==> config.mk <==
export PLATFORM = asap7
export DESIGN_NAME = mem_port_arbiter_flat
export DESIGN_NICKNAME = d
export VERILOG_FILES = /design/src/rtl/mem_port_arbiter_if.sv /design/src/rtl/mem_port_arbiter.sv /design/src/flat_wrapper.sv
export SDC_FILE = /design/constraint.sdc
export NUM_CORES = 1
export LEC_CHECK = 0
export BUFFER_PORTS_ARGS = -buffer_cell BUFx2_ASAP7_75t_R
export CAP_MARGIN = 20
export CORE_MARGIN = 3
export CORE_UTILIZATION = 35
export CORNER = TC
export CTS_CLUSTER_DIAMETER = 30
export DETAILED_ROUTE_END_ITERATION = 12
export PLACE_DENSITY = 0.83
export SYNTH_ARGS = -nofsm -noshare
export SYNTH_HDL_FRONTEND = slang
export SYNTH_SLANG_ARGS = --single-unit
export TNS_END_PERCENT = 30
==> constraint.sdc <==
# times in ps, capacitances in fF
create_clock -name clk -period 330 [get_ports clk]
set_clock_uncertainty 10 [all_clocks]
set_input_delay 49.5 -clock clk [delete_from_list [all_inputs] [get_ports clk]]
set_output_delay 49.5 -clock clk [all_outputs]
set_load 2 [all_outputs]
==> src/rtl/mem_port_arbiter_if.sv <==
// Bus bundle between the fetch/data requesters, the arbiter and the memory.
// master: arbiter view; slave: requester/memory view.
interface mem_port_arbiter_if #(
    parameter int AW = 32,
    parameter int DW = 32
);
    logic            i_req;
    logic [AW-1:0]   i_addr;
    logic            i_gnt;
    logic            i_rvalid;
    logic [DW-1:0]   i_rdata;

    logic            d_req;
    logic            d_we;
    logic [DW/8-1:0] d_be;
    logic [AW-1:0]   d_addr;
    logic [DW-1:0]   d_wdata;
    logic            d_gnt;
    logic            d_rvalid;
    logic [DW-1:0]   d_rdata;

    logic            mem_req;
    logic            mem_we;
    logic [DW/8-1:0] mem_be;
    logic [AW-1:0]   mem_addr;
    logic [DW-1:0]   mem_wdata;
    logic            mem_gnt;
    logic            mem_rvalid;
    logic [DW-1:0]   mem_rdata;

    modport master (
        input  i_req, i_addr,
        output i_gnt, i_rvalid, i_rdata,
        input  d_req, d_we, d_be, d_addr, d_wdata,
        output d_gnt, d_rvalid, d_rdata,
        output mem_req, mem_we, mem_be, mem_addr, mem_wdata,
        input  mem_gnt, mem_rvalid, mem_rdata
    );

    modport slave (
        output i_req, i_addr,
        input  i_gnt, i_rvalid, i_rdata,
        output d_req, d_we, d_be, d_addr, d_wdata,
        input  d_gnt, d_rvalid, d_rdata,
        input  mem_req, mem_we, mem_be, mem_addr, mem_wdata,
        output mem_gnt, mem_rvalid, mem_rdata
    );
endinterface

==> src/rtl/mem_port_arbiter.sv <==
// Shares one single-ported memory between fetch (I) and data (D) ports.
// Ports: clk, reset_n, bus (master modport), busy, protocol_err.
module mem_port_arbiter #(
    parameter int AW         = 32,
    parameter int DW         = 32,
    parameter int MAX_STREAK = 4
) (
    input  logic               clk,
    input  logic               reset_n,
    mem_port_arbiter_if.master bus,
    output logic               busy,
    output logic               protocol_err
);
    localparam int SW = $clog2(MAX_STREAK + 1);
    localparam logic [SW-1:0] STREAK_MAX = SW'(MAX_STREAK);

    typedef enum logic [1:0] {
        IDLE,
        WAIT_I,
        WAIT_D
    } state_t;

    state_t        state;
    logic          lock;
    logic          lock_d;
    logic [SW-1:0] streak;

    logic idle;
    logic win_d;
    logic req;
    logic grant;

    // While a stalled request is locked, the earlier winner is kept so the
    // address seen by memory never changes before it is accepted.
    always_comb begin
        idle  = (state == IDLE);
        win_d = lock ? lock_d
                     : (bus.d_req & ~(bus.i_req & (streak == STREAK_MAX)));
        req   = reset_n & idle & (lock | bus.i_req | bus.d_req);
        grant = req & bus.mem_gnt;
    end

    assign bus.mem_req   = req;
    assign bus.mem_we    = req & win_d & bus.d_we;
    assign bus.mem_be    = !req ? '0 : (win_d ? bus.d_be : '1);
    assign bus.mem_addr  = !req ? '0 : (win_d ? bus.d_addr : bus.i_addr);
    assign bus.mem_wdata = (req & win_d) ? bus.d_wdata : '0;

    assign bus.i_gnt    = grant & ~win_d;
    assign bus.d_gnt    = grant & win_d;
    assign bus.i_rvalid = (state == WAIT_I) & bus.mem_rvalid;
    assign bus.d_rvalid = (state == WAIT_D) & bus.mem_rvalid;
    assign bus.i_rdata  = bus.i_rvalid ? bus.mem_rdata : '0;
    assign bus.d_rdata  = bus.d_rvalid ? bus.mem_rdata : '0;

    assign busy = ~idle | req;

    always_ff @(posedge clk or negedge reset_n) begin
        if (!reset_n) begin
            state        <= IDLE;
            lock         <= 1'b0;
            lock_d       <= 1'b0;
            streak       <= '0;
            protocol_err <= 1'b0;
        end else begin
            // A response with nothing outstanding is dropped and flagged.
            if (idle && bus.mem_rvalid) begin
                protocol_err <= 1'b1;
            end
            unique case (state)
                IDLE: begin
                    if (grant) begin
                        state <= win_d ? WAIT_D : WAIT_I;
                        lock  <= 1'b0;
                        if (win_d && bus.i_req) begin
                            if (streak != STREAK_MAX) begin
                                streak <= streak + SW'(1);
                            end
                        end else begin
                            streak <= '0;
                        end
                    end else if (req) begin
                        lock   <= 1'b1;
                        lock_d <= win_d;
                    end
                end
                WAIT_I, WAIT_D: begin
                    if (bus.mem_rvalid) begin
                        state <= IDLE;
                    end
                end
                default: state <= IDLE;
            endcase
        end
    end
endmodule

==> src/flat_wrapper.sv <==
// flat-port wrapper written by rule: the top's interface ports become plain ports
module mem_port_arbiter_flat 
#(
    parameter int AW         = 32,
    parameter int DW         = 32,
    parameter int MAX_STREAK = 4
)
  (clk, reset_n, busy, protocol_err, bus_i_req, bus_i_addr, bus_i_gnt, bus_i_rvalid, bus_i_rdata, bus_d_req, bus_d_we, bus_d_be, bus_d_addr, bus_d_wdata, bus_d_gnt, bus_d_rvalid, bus_d_rdata, bus_mem_req, bus_mem_we, bus_mem_be, bus_mem_addr, bus_mem_wdata, bus_mem_gnt, bus_mem_rvalid, bus_mem_rdata);
  mem_port_arbiter_if #(.AW(AW), .DW(DW)) bus_i ();
  input  logic clk;
  input  logic reset_n;
  output logic busy;
  output logic protocol_err;
  input wire logic [$bits(bus_i.i_req)-1:0] bus_i_req;
  input wire logic [$bits(bus_i.i_addr)-1:0] bus_i_addr;
  output wire logic [$bits(bus_i.i_gnt)-1:0] bus_i_gnt;
  output wire logic [$bits(bus_i.i_rvalid)-1:0] bus_i_rvalid;
  output wire logic [$bits(bus_i.i_rdata)-1:0] bus_i_rdata;
  input wire logic [$bits(bus_i.d_req)-1:0] bus_d_req;
  input wire logic [$bits(bus_i.d_we)-1:0] bus_d_we;
  input wire logic [$bits(bus_i.d_be)-1:0] bus_d_be;
  input wire logic [$bits(bus_i.d_addr)-1:0] bus_d_addr;
  input wire logic [$bits(bus_i.d_wdata)-1:0] bus_d_wdata;
  output wire logic [$bits(bus_i.d_gnt)-1:0] bus_d_gnt;
  output wire logic [$bits(bus_i.d_rvalid)-1:0] bus_d_rvalid;
  output wire logic [$bits(bus_i.d_rdata)-1:0] bus_d_rdata;
  output wire logic [$bits(bus_i.mem_req)-1:0] bus_mem_req;
  output wire logic [$bits(bus_i.mem_we)-1:0] bus_mem_we;
  output wire logic [$bits(bus_i.mem_be)-1:0] bus_mem_be;
  output wire logic [$bits(bus_i.mem_addr)-1:0] bus_mem_addr;
  output wire logic [$bits(bus_i.mem_wdata)-1:0] bus_mem_wdata;
  input wire logic [$bits(bus_i.mem_gnt)-1:0] bus_mem_gnt;
  input wire logic [$bits(bus_i.mem_rvalid)-1:0] bus_mem_rvalid;
  input wire logic [$bits(bus_i.mem_rdata)-1:0] bus_mem_rdata;
  assign bus_i.i_req = bus_i_req;
  assign bus_i.i_addr = bus_i_addr;
  assign bus_i_gnt = bus_i.i_gnt;
  assign bus_i_rvalid = bus_i.i_rvalid;
  assign bus_i_rdata = bus_i.i_rdata;
  assign bus_i.d_req = bus_d_req;
  assign bus_i.d_we = bus_d_we;
  assign bus_i.d_be = bus_d_be;
  assign bus_i.d_addr = bus_d_addr;
  assign bus_i.d_wdata = bus_d_wdata;
  assign bus_d_gnt = bus_i.d_gnt;
  assign bus_d_rvalid = bus_i.d_rvalid;
  assign bus_d_rdata = bus_i.d_rdata;
  assign bus_mem_req = bus_i.mem_req;
  assign bus_mem_we = bus_i.mem_we;
  assign bus_mem_be = bus_i.mem_be;
  assign bus_mem_addr = bus_i.mem_addr;
  assign bus_mem_wdata = bus_i.mem_wdata;
  assign bus_i.mem_gnt = bus_mem_gnt;
  assign bus_i.mem_rvalid = bus_mem_rvalid;
  assign bus_i.mem_rdata = bus_mem_rdata;
  mem_port_arbiter #(.AW(AW), .DW(DW), .MAX_STREAK(MAX_STREAK)) u_core (.clk(clk), .reset_n(reset_n), .bus(bus_i), .busy(busy), .protocol_err(protocol_err));
endmodule
==> results of run 1 <==
==> per-stage QoR <==
| stage | setup WS, ps | setup TNS [ps] |
|---|---|---|
| CTS | 2.14 | 0 |
| detailed placement | 20.5 | 0 |
| floorplan | 38.7 | 0 |
| finish | -1.34 | -4.22 |
| global route | -10.8 | -424 |
| global placement | 25.2 | 0 |
==> what timing repair did <==
item                       in CTS  in global routing
gates resized for setup         9                 26
setup buffers                   6                  1
hold buffers                    0                  0
pin swaps                       0                  3
setup endpoints to repair      68                 70
==> cell families after synthesis <==
family | after synthesis
buf+inv | 36
simple gates | 155
compound gates | 84
other cells | 1
flops | 8
==> worst paths after layout <==
check / startpoint / endpoint / slack (ps) / depth (start not counted)
worst max-delay path: u_core.streak[1] / bus_mem_wdata[14] / -1 / 6
worst min-delay path: reset_n / u_core.lock_d / 13 / 2
worst max register to register: u_core.lock / u_core.streak[2] / 49 / 5
worst min register to register: u_core.protocol_err / u_core.protocol_err / 62 / 2
max in group asynchronous: reset_n / u_core.streak[0] / 280 / 2
min in group clk: bus_mem_gnt / u_core.lock / 21 / 2
==> layout make-up <==
| class | instances | area [um^2] |
|---|---|---|
| inverter | 11 | 0.510 |
| tap | 64 | 1.87 |
| sequential | 8 | 3.03 |
| clock buffer | 3 | 0.219 |
| multi-input combinational | 239 | 23.0 |
| tie | 8 | 0.350 |
| timing repair buffer | 300 | 22.9 |
| fill | 472 | 25.5 |
==> registers in the layout (all words and copies together) (netlist names) <==
register / flops
u_core.lock: 1
u_core.state: 2
u_core.lock_d: 1
u_core.protocol_err: 1
u_core.streak: 3
==> per-layer routing <==
layer	track usage	vias to the layer above
M1	-	1518
M2	0.132	1825
M3	0.173	381
M4	0.0700	223
M5	0.0918	0
M6	0	0
M7	0	-
==> cell usage after synthesis, types with 2 or more instances <==
cell,count
OAI21x1,2
AO221x1,2
AND3x1,37
INVx1,10
NAND2x1,4
BUFx3,7
NOR2x1,3
BUFx2,18
OR2x2,2
AO32x1,2
OA211x2,4
OA21x2,71
OR4x1,2
DFFASRHQNx1,8
AND2x2,105
==> power breakdown <==
group / leakage [nW] / switching (W) / internal [W]
Combinational: 57.9 / 0.000257 / 0.000289
Sequential: 1.36 / 0.0000119 / 0.0000417
Clock: 0.205 / 0.00000859 / 0.00000926
Total: 59.5 / 0.000278 / 0.000340
==> flow_metrics.env, run 1 <==
export IMPL_clkSinkCount=8
export IMPL_timing_hold_violations_final=0
export IMPL_synth_comb_area_leader="simple AND/OR/NAND/NOR gates"
export IMPL_worstPathCellList="NAND2x1, OA31x2, OA21x2, BUFx12f, AND2x2, BUFx2"
export IMPL_synth_cell_area_um2=28.4
export IMPL_grt_pass1_wl_mm=2.53
export IMPL_num_rows=32
export IMPL_violations="negative setup slack"
export IMPL_path_buf_inv=2
export IMPL_wl_m3_um=775
export IMPL_ys_seq_area_frac=0.107
export IMPL_numCtsBuffers=3
export IMPL_first_global_vias=3676
export IMPL_num_antenna_cells=0
export IMPL_ys_seq_elements=8
export IMPL_port_buffers=278
export IMPL_setup_viol=6
export IMPL_nNetsFinal=710
export IMPL_synth_area_leaders="AND2x2, OA21x2, AND3x1, DFFASRHQNx1, BUFx2"
export IMPL_final_core_util=0.671
export IMPL_drtIter0Drc=38
export IMPL_mostFrequentLayoutCell="BUFx2"
export IMPL_ir_worst_vdd_mv=4.02
export IMPL_clock_latency_ps=37
export IMPL_die_w_um=15.0
export IMPL_grt_overflow_total=0
export IMPL_synth_adder_area_share=0
export IMPL_crit_family="flip-flops"
export IMPL_place_congestion=0.551
export IMPL_cellLeakagePower_nw=59.5
export IMPL_yosysWarnings=1
export IMPL_end_kind="primary output"
export IMPL_die_y_um=15.0
export IMPL_critPathLaunchType="flop"
export IMPL_crit_slowest_cell="DFFASRHQNx1"
export IMPL_m2_length_um=459
export IMPL_ys_types=22
export IMPL_cts_root_buf="BUFx2"
export IMPL_drv_cap=0
export IMPL_maxSlewHeadroom=0.770
export IMPL_drt_wl_total_mm=1.88
export IMPL_cts_tree="built"
export IMPL_fin_crit_sh=1.00
export IMPL_final_area_um2=51.9
export IMPL_async_flop_share=1.00
export IMPL_worst_pin_slew_ps=73.5
export IMPL_boundaryPins=279
export IMPL_final_cell_count_no_fill=633
export IMPL_synth_compound_area_frac=0.320
export IMPL_drive_above_1_share=0.863
export IMPL_yosys_area_share_simple=0.486
export IMPL_drtPass1Iterations=2
export IMPL_ys_flop_type="DFFASRHQNx1"
export IMPL_ant_nets=0
export IMPL_rsz0062_at_grt="true"
export IMPL_start_util=0.366
export IMPL_max_freq_mhz=3020
export IMPL_cts_max_path_buffers=2
export IMPL_p_total_w=0.000618
export IMPL_track_usage=0.0934
export IMPL_top_layer="M5"
export IMPL_critPathKind="flop to primary output"
export IMPL_via_count=3947
export IMPL_die_area_um2=225
export IMPL_dp_final_hpwl_mm=1.72
export IMPL_placed_area_um2=50.2
export IMPL_hold_class="primary input to async pin"
export IMPL_viasPerCell=6.24
export IMPL_period_needed_ps=331
export IMPL_coreArea_um2=77.4
export IMPL_power_per_cell_area_nw_per_um2=11900
export IMPL_mostFrequentLayoutCells="BUFx2, AND2x2, OA21x2, AND3x1, BUFx3"
export IMPL_clk_pin_slew_ps=15
export IMPL_routedWlPerCell_um=2.97
export IMPL_worst_ep_arrival_time_ps=272
export IMPL_slew_violations=0
export IMPL_dr_wl_m4_um=288
export IMPL_dp_cells=623
export IMPL_setup_ws_ps=-1.34
export IMPL_hold_ws_ps=13.3
export IMPL_synth_xor_area_frac=0
export IMPL_crit_path_max_fanout=29
export IMPL_grt_max_degree=38
export IMPL_avgSynthCellArea_um2=0.0999
export IMPL_synth_cells=284
export IMPL_cts_max_level=1
export IMPL_drc=0
export IMPL_yosysTopAreaCellShare=0.324
export IMPL_max_stage_delay_ps=68
export IMPL_synth_area_leader_cell="AND2x2"
export IMPL_worstPathRequired_ps=271
export IMPL_outcome="finished with violations"
export IMPL_area_growth_pct=83.2
(Power assumes the default switching activity.)
==> run 2: changes to the inputs <==
--- a/config.mk
+++ b/config.mk
@@ -9,3 +9,2 @@
 export CAP_MARGIN = 20
-export CORE_MARGIN = 3
 export CORE_UTILIZATION = 35
--- a/constraint.sdc
+++ b/constraint.sdc
@@ -5,2 +5,2 @@
 set_output_delay 49.5 -clock clk [all_outputs]
-set_load 2 [all_outputs]
+set_load 0.5 [all_outputs]
==> run 2 against run 1 <==
Net effect:
- worst hold slack worse by 0.76 ps
- via count rose by 0.25%
- maximum frequency decreased by 0.43%
- global-route usage grew 2.9 points
- first-iteration DRC count grew to 2.5 times the previous value
- the run still ends with negative setup slack unresolved
- critical endpoint is now bus_mem_wdata[17]
- sequential cell count stayed put
- sequential share of layout area is 0.15 points lower
==> flow_metrics.env, run 2 (same netlist as run 1, synthesis figures left out) <==
export IMPL_outcome="finished with violations"
export IMPL_violations="negative setup slack"
export IMPL_hold_class="primary input to async pin"
export IMPL_crit_family="compound AO/OA/AOI/OAI gates"
export IMPL_ant_nets=0
export IMPL_p_total_w=0.000592
export IMPL_die_area_um2=121
export IMPL_cts_max_level=1
export IMPL_start_util=0.355
export IMPL_p_comb_frac=0.878
export IMPL_numCtsBuffers=3
export IMPL_placed_area_um2=50.1
export IMPL_critPathLaunchType="flop"
export IMPL_place_congestion=0.568
export IMPL_grt_max_degree=38
export IMPL_p_clk_frac=0.032
export IMPL_worstPathCellList="AND2x2, OA31x2, OA21x2, BUFx12f, AND2x2, BUFx2"
export IMPL_clkSinkCount=8
export IMPL_worstPathRequired_ps=271
export IMPL_grt_overflow_total=0
export IMPL_timing_hold_violations_final=0
export IMPL_fin_crit_sh=1.01
export IMPL_cts_max_path_buffers=2
export IMPL_setup_ws_ps=-2.76
export IMPL_grt_pass1_wl_mm=1.92
export IMPL_regMostFlops="u_core.streak"
export IMPL_worst_pin_slew_ps=56.4
export IMPL_slew_violations=0
export IMPL_die_w_um=11.0
export IMPL_cellLeakagePower_nw=62.7
export IMPL_p_sw_w=0.000232
export IMPL_timing_rr_end="u_core.streak[2]"
export IMPL_ctsHoldBuffers=0
export IMPL_track_usage=0.123
export IMPL_num_antenna_cells=0
export IMPL_crit_slowest_cell="DFFASRHQNx1"
export IMPL_cts_root_buf="BUFx2"
export IMPL_first_global_vias=3700
export IMPL_drt_wl_total_mm=1.35
export IMPL_p_int_w=0.000360
export IMPL_cpMostUsedCell="AND2x2"
export IMPL_ir_worst_vdd_mv=4.48
export IMPL_setup_viol=36
export IMPL_area_growth_pct=88.1
export IMPL_p_seq_frac=0.090
export IMPL_dp_final_hpwl_mm=1.11
export IMPL_worst_ep_arrival_time_ps=273
export IMPL_drc=0
export IMPL_num_rows=33
export IMPL_critPathKind="flop to primary output"
export IMPL_path_buf_inv=2
export IMPL_rsz0062_at_grt="true"
export IMPL_final_area_um2=53.3
export IMPL_drive_above_1_share=0.862
export IMPL_clock_latency_ps=38
export IMPL_mostFrequentLayoutCell="BUFx2"
export IMPL_clk_pin_slew_ps=17
export IMPL_die_y_um=11.0
export IMPL_boundaryPins=279
export IMPL_nNetsFinal=714
export IMPL_mostFrequentLayoutCells="BUFx2, AND2x2, OA21x2, BUFx3, AND3x1"
export IMPL_drv_cap=0
export IMPL_viasPerCell=6.19
export IMPL_r2r_cells=5
export IMPL_r2r_start="u_core.lock"
export IMPL_maxSlewHeadroom=0.824
export IMPL_coreArea_um2=79.9
export IMPL_max_stage_delay_ps=65
export IMPL_port_buffers=278
export IMPL_power_per_cell_area_nw_per_um2=11100
export IMPL_swShare=0.392
export IMPL_drtIter0Drc=96
export IMPL_routedWlPerCell_um=2.11
export IMPL_regToRegSetupSlack_ps=51
export IMPL_period_needed_ps=333
export IMPL_drtPass1Iterations=4
export IMPL_max_freq_mhz=3010
export IMPL_largest_register_ffs=3
export IMPL_cts_tree="built"
export IMPL_via_count=3957
export IMPL_crit_path_max_fanout=18
export IMPL_end_kind="primary output"
export IMPL_top_regs="u_core.streak: 3 flops, u_core.state: 2 flops"
-- run 2: cell count changes in the layout (fill, tap and decap cells not counted), sizes merged --
cell,before,now
BUF,303,307
-- run 2: area by class of cell --
class | instances | area (um^2)
Inverter | 11 | 0.496
Timing Repair Buffer | 304 | 24.0
Fill cell | 467 | 26.5
Tie cell | 8 | 0.350
Clock buffer | 3 | 0.219
Tap cell | 66 | 1.92
Multi-Input combinational cell | 239 | 23.3
Sequential cell | 8 | 3.03
-- run 2: power groups by stage --
stage | Clock, W | Combinational (W) | Sequential (W)
global route | 0.0000200 | 0.000541 | 0.0000539
floorplan | 0 | 0.000306 | 0.0000589
global placement | 0 | 0.000443 | 0.0000587
finish | 0.0000192 | 0.000520 | 0.0000530
detailed placement | 0 | 0.000447 | 0.0000597
CTS | 0.0000191 | 0.000490 | 0.0000528
-- run 2: per-layer routing --
metal,vias up,share of wire,global-route usage,routed length (um)
M1,1526,-,-,-
M2,1840,0.32,0.234,434
M3,417,0.44,0.241,593
M4,174,0.13,0.0525,169
M5,0,0.11,0.0752,153
M6,0,0,0,0
M7,-,0,0,0
-- run 2: how the worst max path moves through the flow --
stage,start,to,slack (ps),cells after the start
6_report,u_core.lock,bus_mem_wdata[17],-3,6
5_1_grt,u_core.lock,bus_mem_wdata[17],-10,6
4_1_cts,u_core.lock,bus_mem_addr[1],-2,7
3_5_place_dp,u_core.lock,bus_mem_be[0],18,7
3_3_place_gp,u_core.lock,bus_mem_be[3],26,7
2_1_floorplan,u_core.lock,bus_mem_wdata[10],42,5
-- run 2: per-stage QoR --
stage                     worst slack [ps]  hold WS, ps  instances   util  TNS [ps]
after floorplan                       41.9         18.3        291      -         0
after global placement                25.5         53.2        621  0.627         0
after detailed placement              18.1         55.4        621  0.627         0
after CTS                            -2.01         12.8        635  0.648     -2.39
after global routing                 -9.51         12.3        639  0.668      -447
final                                -2.76         12.6        639  0.668     -48.4
-- run 2: worst register-to-register path, stage delays in order, from the launching register on --
cell and delay (ps):
DFFASRHQNx1 65, BUFx3 29, OR2x6 40, OR4x1 55
OA211x2 44, AO221x1 32
-- run 2: repair_timing --
action                                 CTS  global route
setup endpoints to repair               70           130
resized for setup                       13            47
endpoints found under the hold margin    0             0
pin swaps                                2             6
gates cloned                             1             1
setup buffers                           10             3
==> run 3: changes to the inputs <==
CORE_MARGIN = 2   (was default)
==> run 3 against run 2 <==
Net effect:
- the run still ends with negative setup slack unresolved
- first-iteration DRC count is 41% lower
- clock power is 2% higher
- worst hold slack worse by 1.2 ps
- die area is 40% higher
- final area is 0.41% lower
- final cell count stayed put
- sequential power is 3% higher
- setup slack worse by 6.6 ps
- non-clock buffer count is 1 lower
- total power is 2.4% higher
- critical path type unchanged
- critical endpoint is now bus_mem_addr[9]
- largest power group unchanged
==> flow_metrics.env, run 3 (same netlist as run 1, synthesis figures left out) <==
export IMPL_worstPathRequired_ps=271
export IMPL_regMostFlops="u_core.streak"
export IMPL_pre_cts_ws_ps=8.26
export IMPL_p_sw_w=0.000242
export IMPL_ant_nets=0
export IMPL_first_global_vias=3765
export IMPL_timing_rr_end="u_core.streak[1]"
export IMPL_ff_latch_area_um2=3.03
export IMPL_nNetsFinal=716
export IMPL_final_core_util=0.690
export IMPL_worstPathCellList="BUFx3, NAND2x1, AO31x2, BUFx12f, AND3x1, OA21x2, BUFx3"
export IMPL_die_area_um2=169
export IMPL_num_antenna_cells=0
export IMPL_p_seq_frac=0.090
export IMPL_path_depth=7
export IMPL_drive_above_1_share=0.864
export IMPL_wl_m3_um=725
export IMPL_hold_class="primary input to async pin"
export IMPL_worst_ep_arrival_time_ps=280
export IMPL_top_regs="u_core.streak: 3 flops, u_core.state: 2 flops"
export IMPL_end_kind="primary output"
export IMPL_period_needed_ps=339
export IMPL_start_util=0.368
export IMPL_setup_viol=70
export IMPL_swShare=0.400
export IMPL_drtPass1Iterations=3
export IMPL_maxSlewHeadroom=0.819
export IMPL_largest_register_ffs=3
export IMPL_power_per_cell_area_nw_per_um2=11400
export IMPL_regToRegSetupSlack_ps=34
export IMPL_num_rows=32
export IMPL_cts_max_path_buffers=2
export IMPL_m2_length_um=459
export IMPL_p_clk_frac=0.032
export IMPL_drtIter0Drc=57
export IMPL_clkSinkCount=8
export IMPL_drv_cap=0
export IMPL_crit_family="buffers and inverters"
export IMPL_track_usage=0.111
export IMPL_cellLeakagePower_nw=61.7
export IMPL_numCtsBuffers=3
export IMPL_cts_tree="built"
export IMPL_crit_path_max_fanout=26
export IMPL_outcome="finished with violations"
export IMPL_port_buffers=278
export IMPL_endpoint="bus_mem_addr[9]"
export IMPL_grt_pass1_wl_mm=2.33
export IMPL_crit_slowest_cell="DFFASRHQNx1"
export IMPL_multi_input_area_um2=23.3
export IMPL_cts_max_level=1
export IMPL_dp_final_hpwl_mm=1.41
export IMPL_max_stage_delay_ps=67
export IMPL_area_growth_pct=87.3
export IMPL_mostFrequentLayoutCells="BUFx2, AND2x2, OA21x2, BUFx3, AND3x1"
export IMPL_timing_hold_violations_final=0
export IMPL_viasPerCell=6.35
export IMPL_grt_max_degree=38
export IMPL_place_congestion=0.588
export IMPL_clk_pin_slew_ps=17
export IMPL_worst_pin_slew_ps=58.0
export IMPL_critPathKind="flop to primary output"
export IMPL_drt_wl_total_mm=1.70
export IMPL_fin_crit_sh=1.03
export IMPL_rsz0062_at_grt="true"
export IMPL_grt_overflow_total=0
export IMPL_coreArea_um2=77.0
export IMPL_r2r_cells=6
export IMPL_dp_cells=621
export IMPL_die_y_um=13.0
export IMPL_boundaryPins=279
export IMPL_final_cell_count_no_fill=639
export IMPL_dr_wl_m4_um=232
export IMPL_path_buf_inv=3
export IMPL_max_freq_mhz=2950
export IMPL_via_count=4058
export IMPL_slew_violations=0
export IMPL_cts_root_buf="BUFx2"
export IMPL_cpMostUsedCell="BUFx3"
export IMPL_r2r_start="u_core.lock"
export IMPL_setup_ws_ps=-9.36
export IMPL_p_comb_frac=0.878
export IMPL_p_int_w=0.000364
export IMPL_n_fill_cell=434
export IMPL_violations="negative setup slack"
export IMPL_routedWlPerCell_um=2.65
export IMPL_critPathLaunchType="flop"
export IMPL_drc=0
export IMPL_crit_start="u_core.lock"
export IMPL_ir_worst_vdd_mv=3.73
export IMPL_mostFrequentLayoutCell="BUFx2"
export IMPL_clock_latency_ps=39
export IMPL_tns_ps=-400
export IMPL_die_w_um=13.0
[run 3: changes by cell type in the layout (fill, tap and decap cells not counted), moves of 3 or more]
| cell | delta |
|---|---|
| AND2x2 | +5 |
| AND2x4 | -5 |
| BUFx2 | -14 |
| BUFx3 | +20 |
| BUFx6f | -8 |
| OA21x2 | +3 |
[run 3: power groups by stage]
stage	Clock (W)	Combinational [W]	Sequential (W)
finish	0.0000196	0.000532	0.0000545
global route	0.0000208	0.000557	0.0000555
CTS	0.0000195	0.000503	0.0000540
detailed placement	0	0.000459	0.0000558
global placement	0	0.000455	0.0000553
floorplan	0	0.000306	0.0000589
[run 3: per-stage QoR]
stage / power [W] / hold slack, ps / cell area, um^2
2_1_floorplan: 0.000365 / 18.3 / 28.7
3_3_place_gp: 0.000510 / 54.9 / 50.1
3_5_place_dp: 0.000515 / 55.4 / 50.1
4_1_cts: 0.000577 / 11.3 / 51.8
5_1_grt: 0.000634 / 10.6 / 53.1
6_report: 0.000606 / 11.3 / 53.1
[run 3: worst min-delay path by stage]
stage	endpoint	slack, ps	cells past startpoint
2_1_floorplan	u_core.lock	18	0
3_3_place_gp	u_core.protocol_err	55	2
3_5_place_dp	u_core.state[0]	55	2
4_1_cts	u_core.lock	11	2
5_1_grt	u_core.state[0]	11	2
6_report	u_core.streak[2]	11	2
[run 3: layout make-up]
cell class / instances / area share
repair buffers: 303 / 0.448
multi-input cells: 242 / 0.439
flip-flops and latches: 8 / 0.0571
well taps: 64 / 0.0351
inverters: 11 / 0.00933
tie cells: 8 / 0.00659
clock buffers: 3 / 0.00412
[run 3: repair_timing]
action                                  4_1_cts  5_1_grt
pin swaps                                    39       32
hold buffers                                  0        0
setup buffers                                 4        5
resized for setup                            43       20
endpoints found under the setup margin       70      134
gates cloned                                  2        4
[run 3: layer usage]
layer	part of all wire	up-vias	global-route usage
M6	0	0	0
M3	0.43	405	0.211
M7	0	-	0
M5	0.16	4	0.0924
M1	-	1536	-
M4	0.14	221	0.0576
M2	0.27	1892	0.191
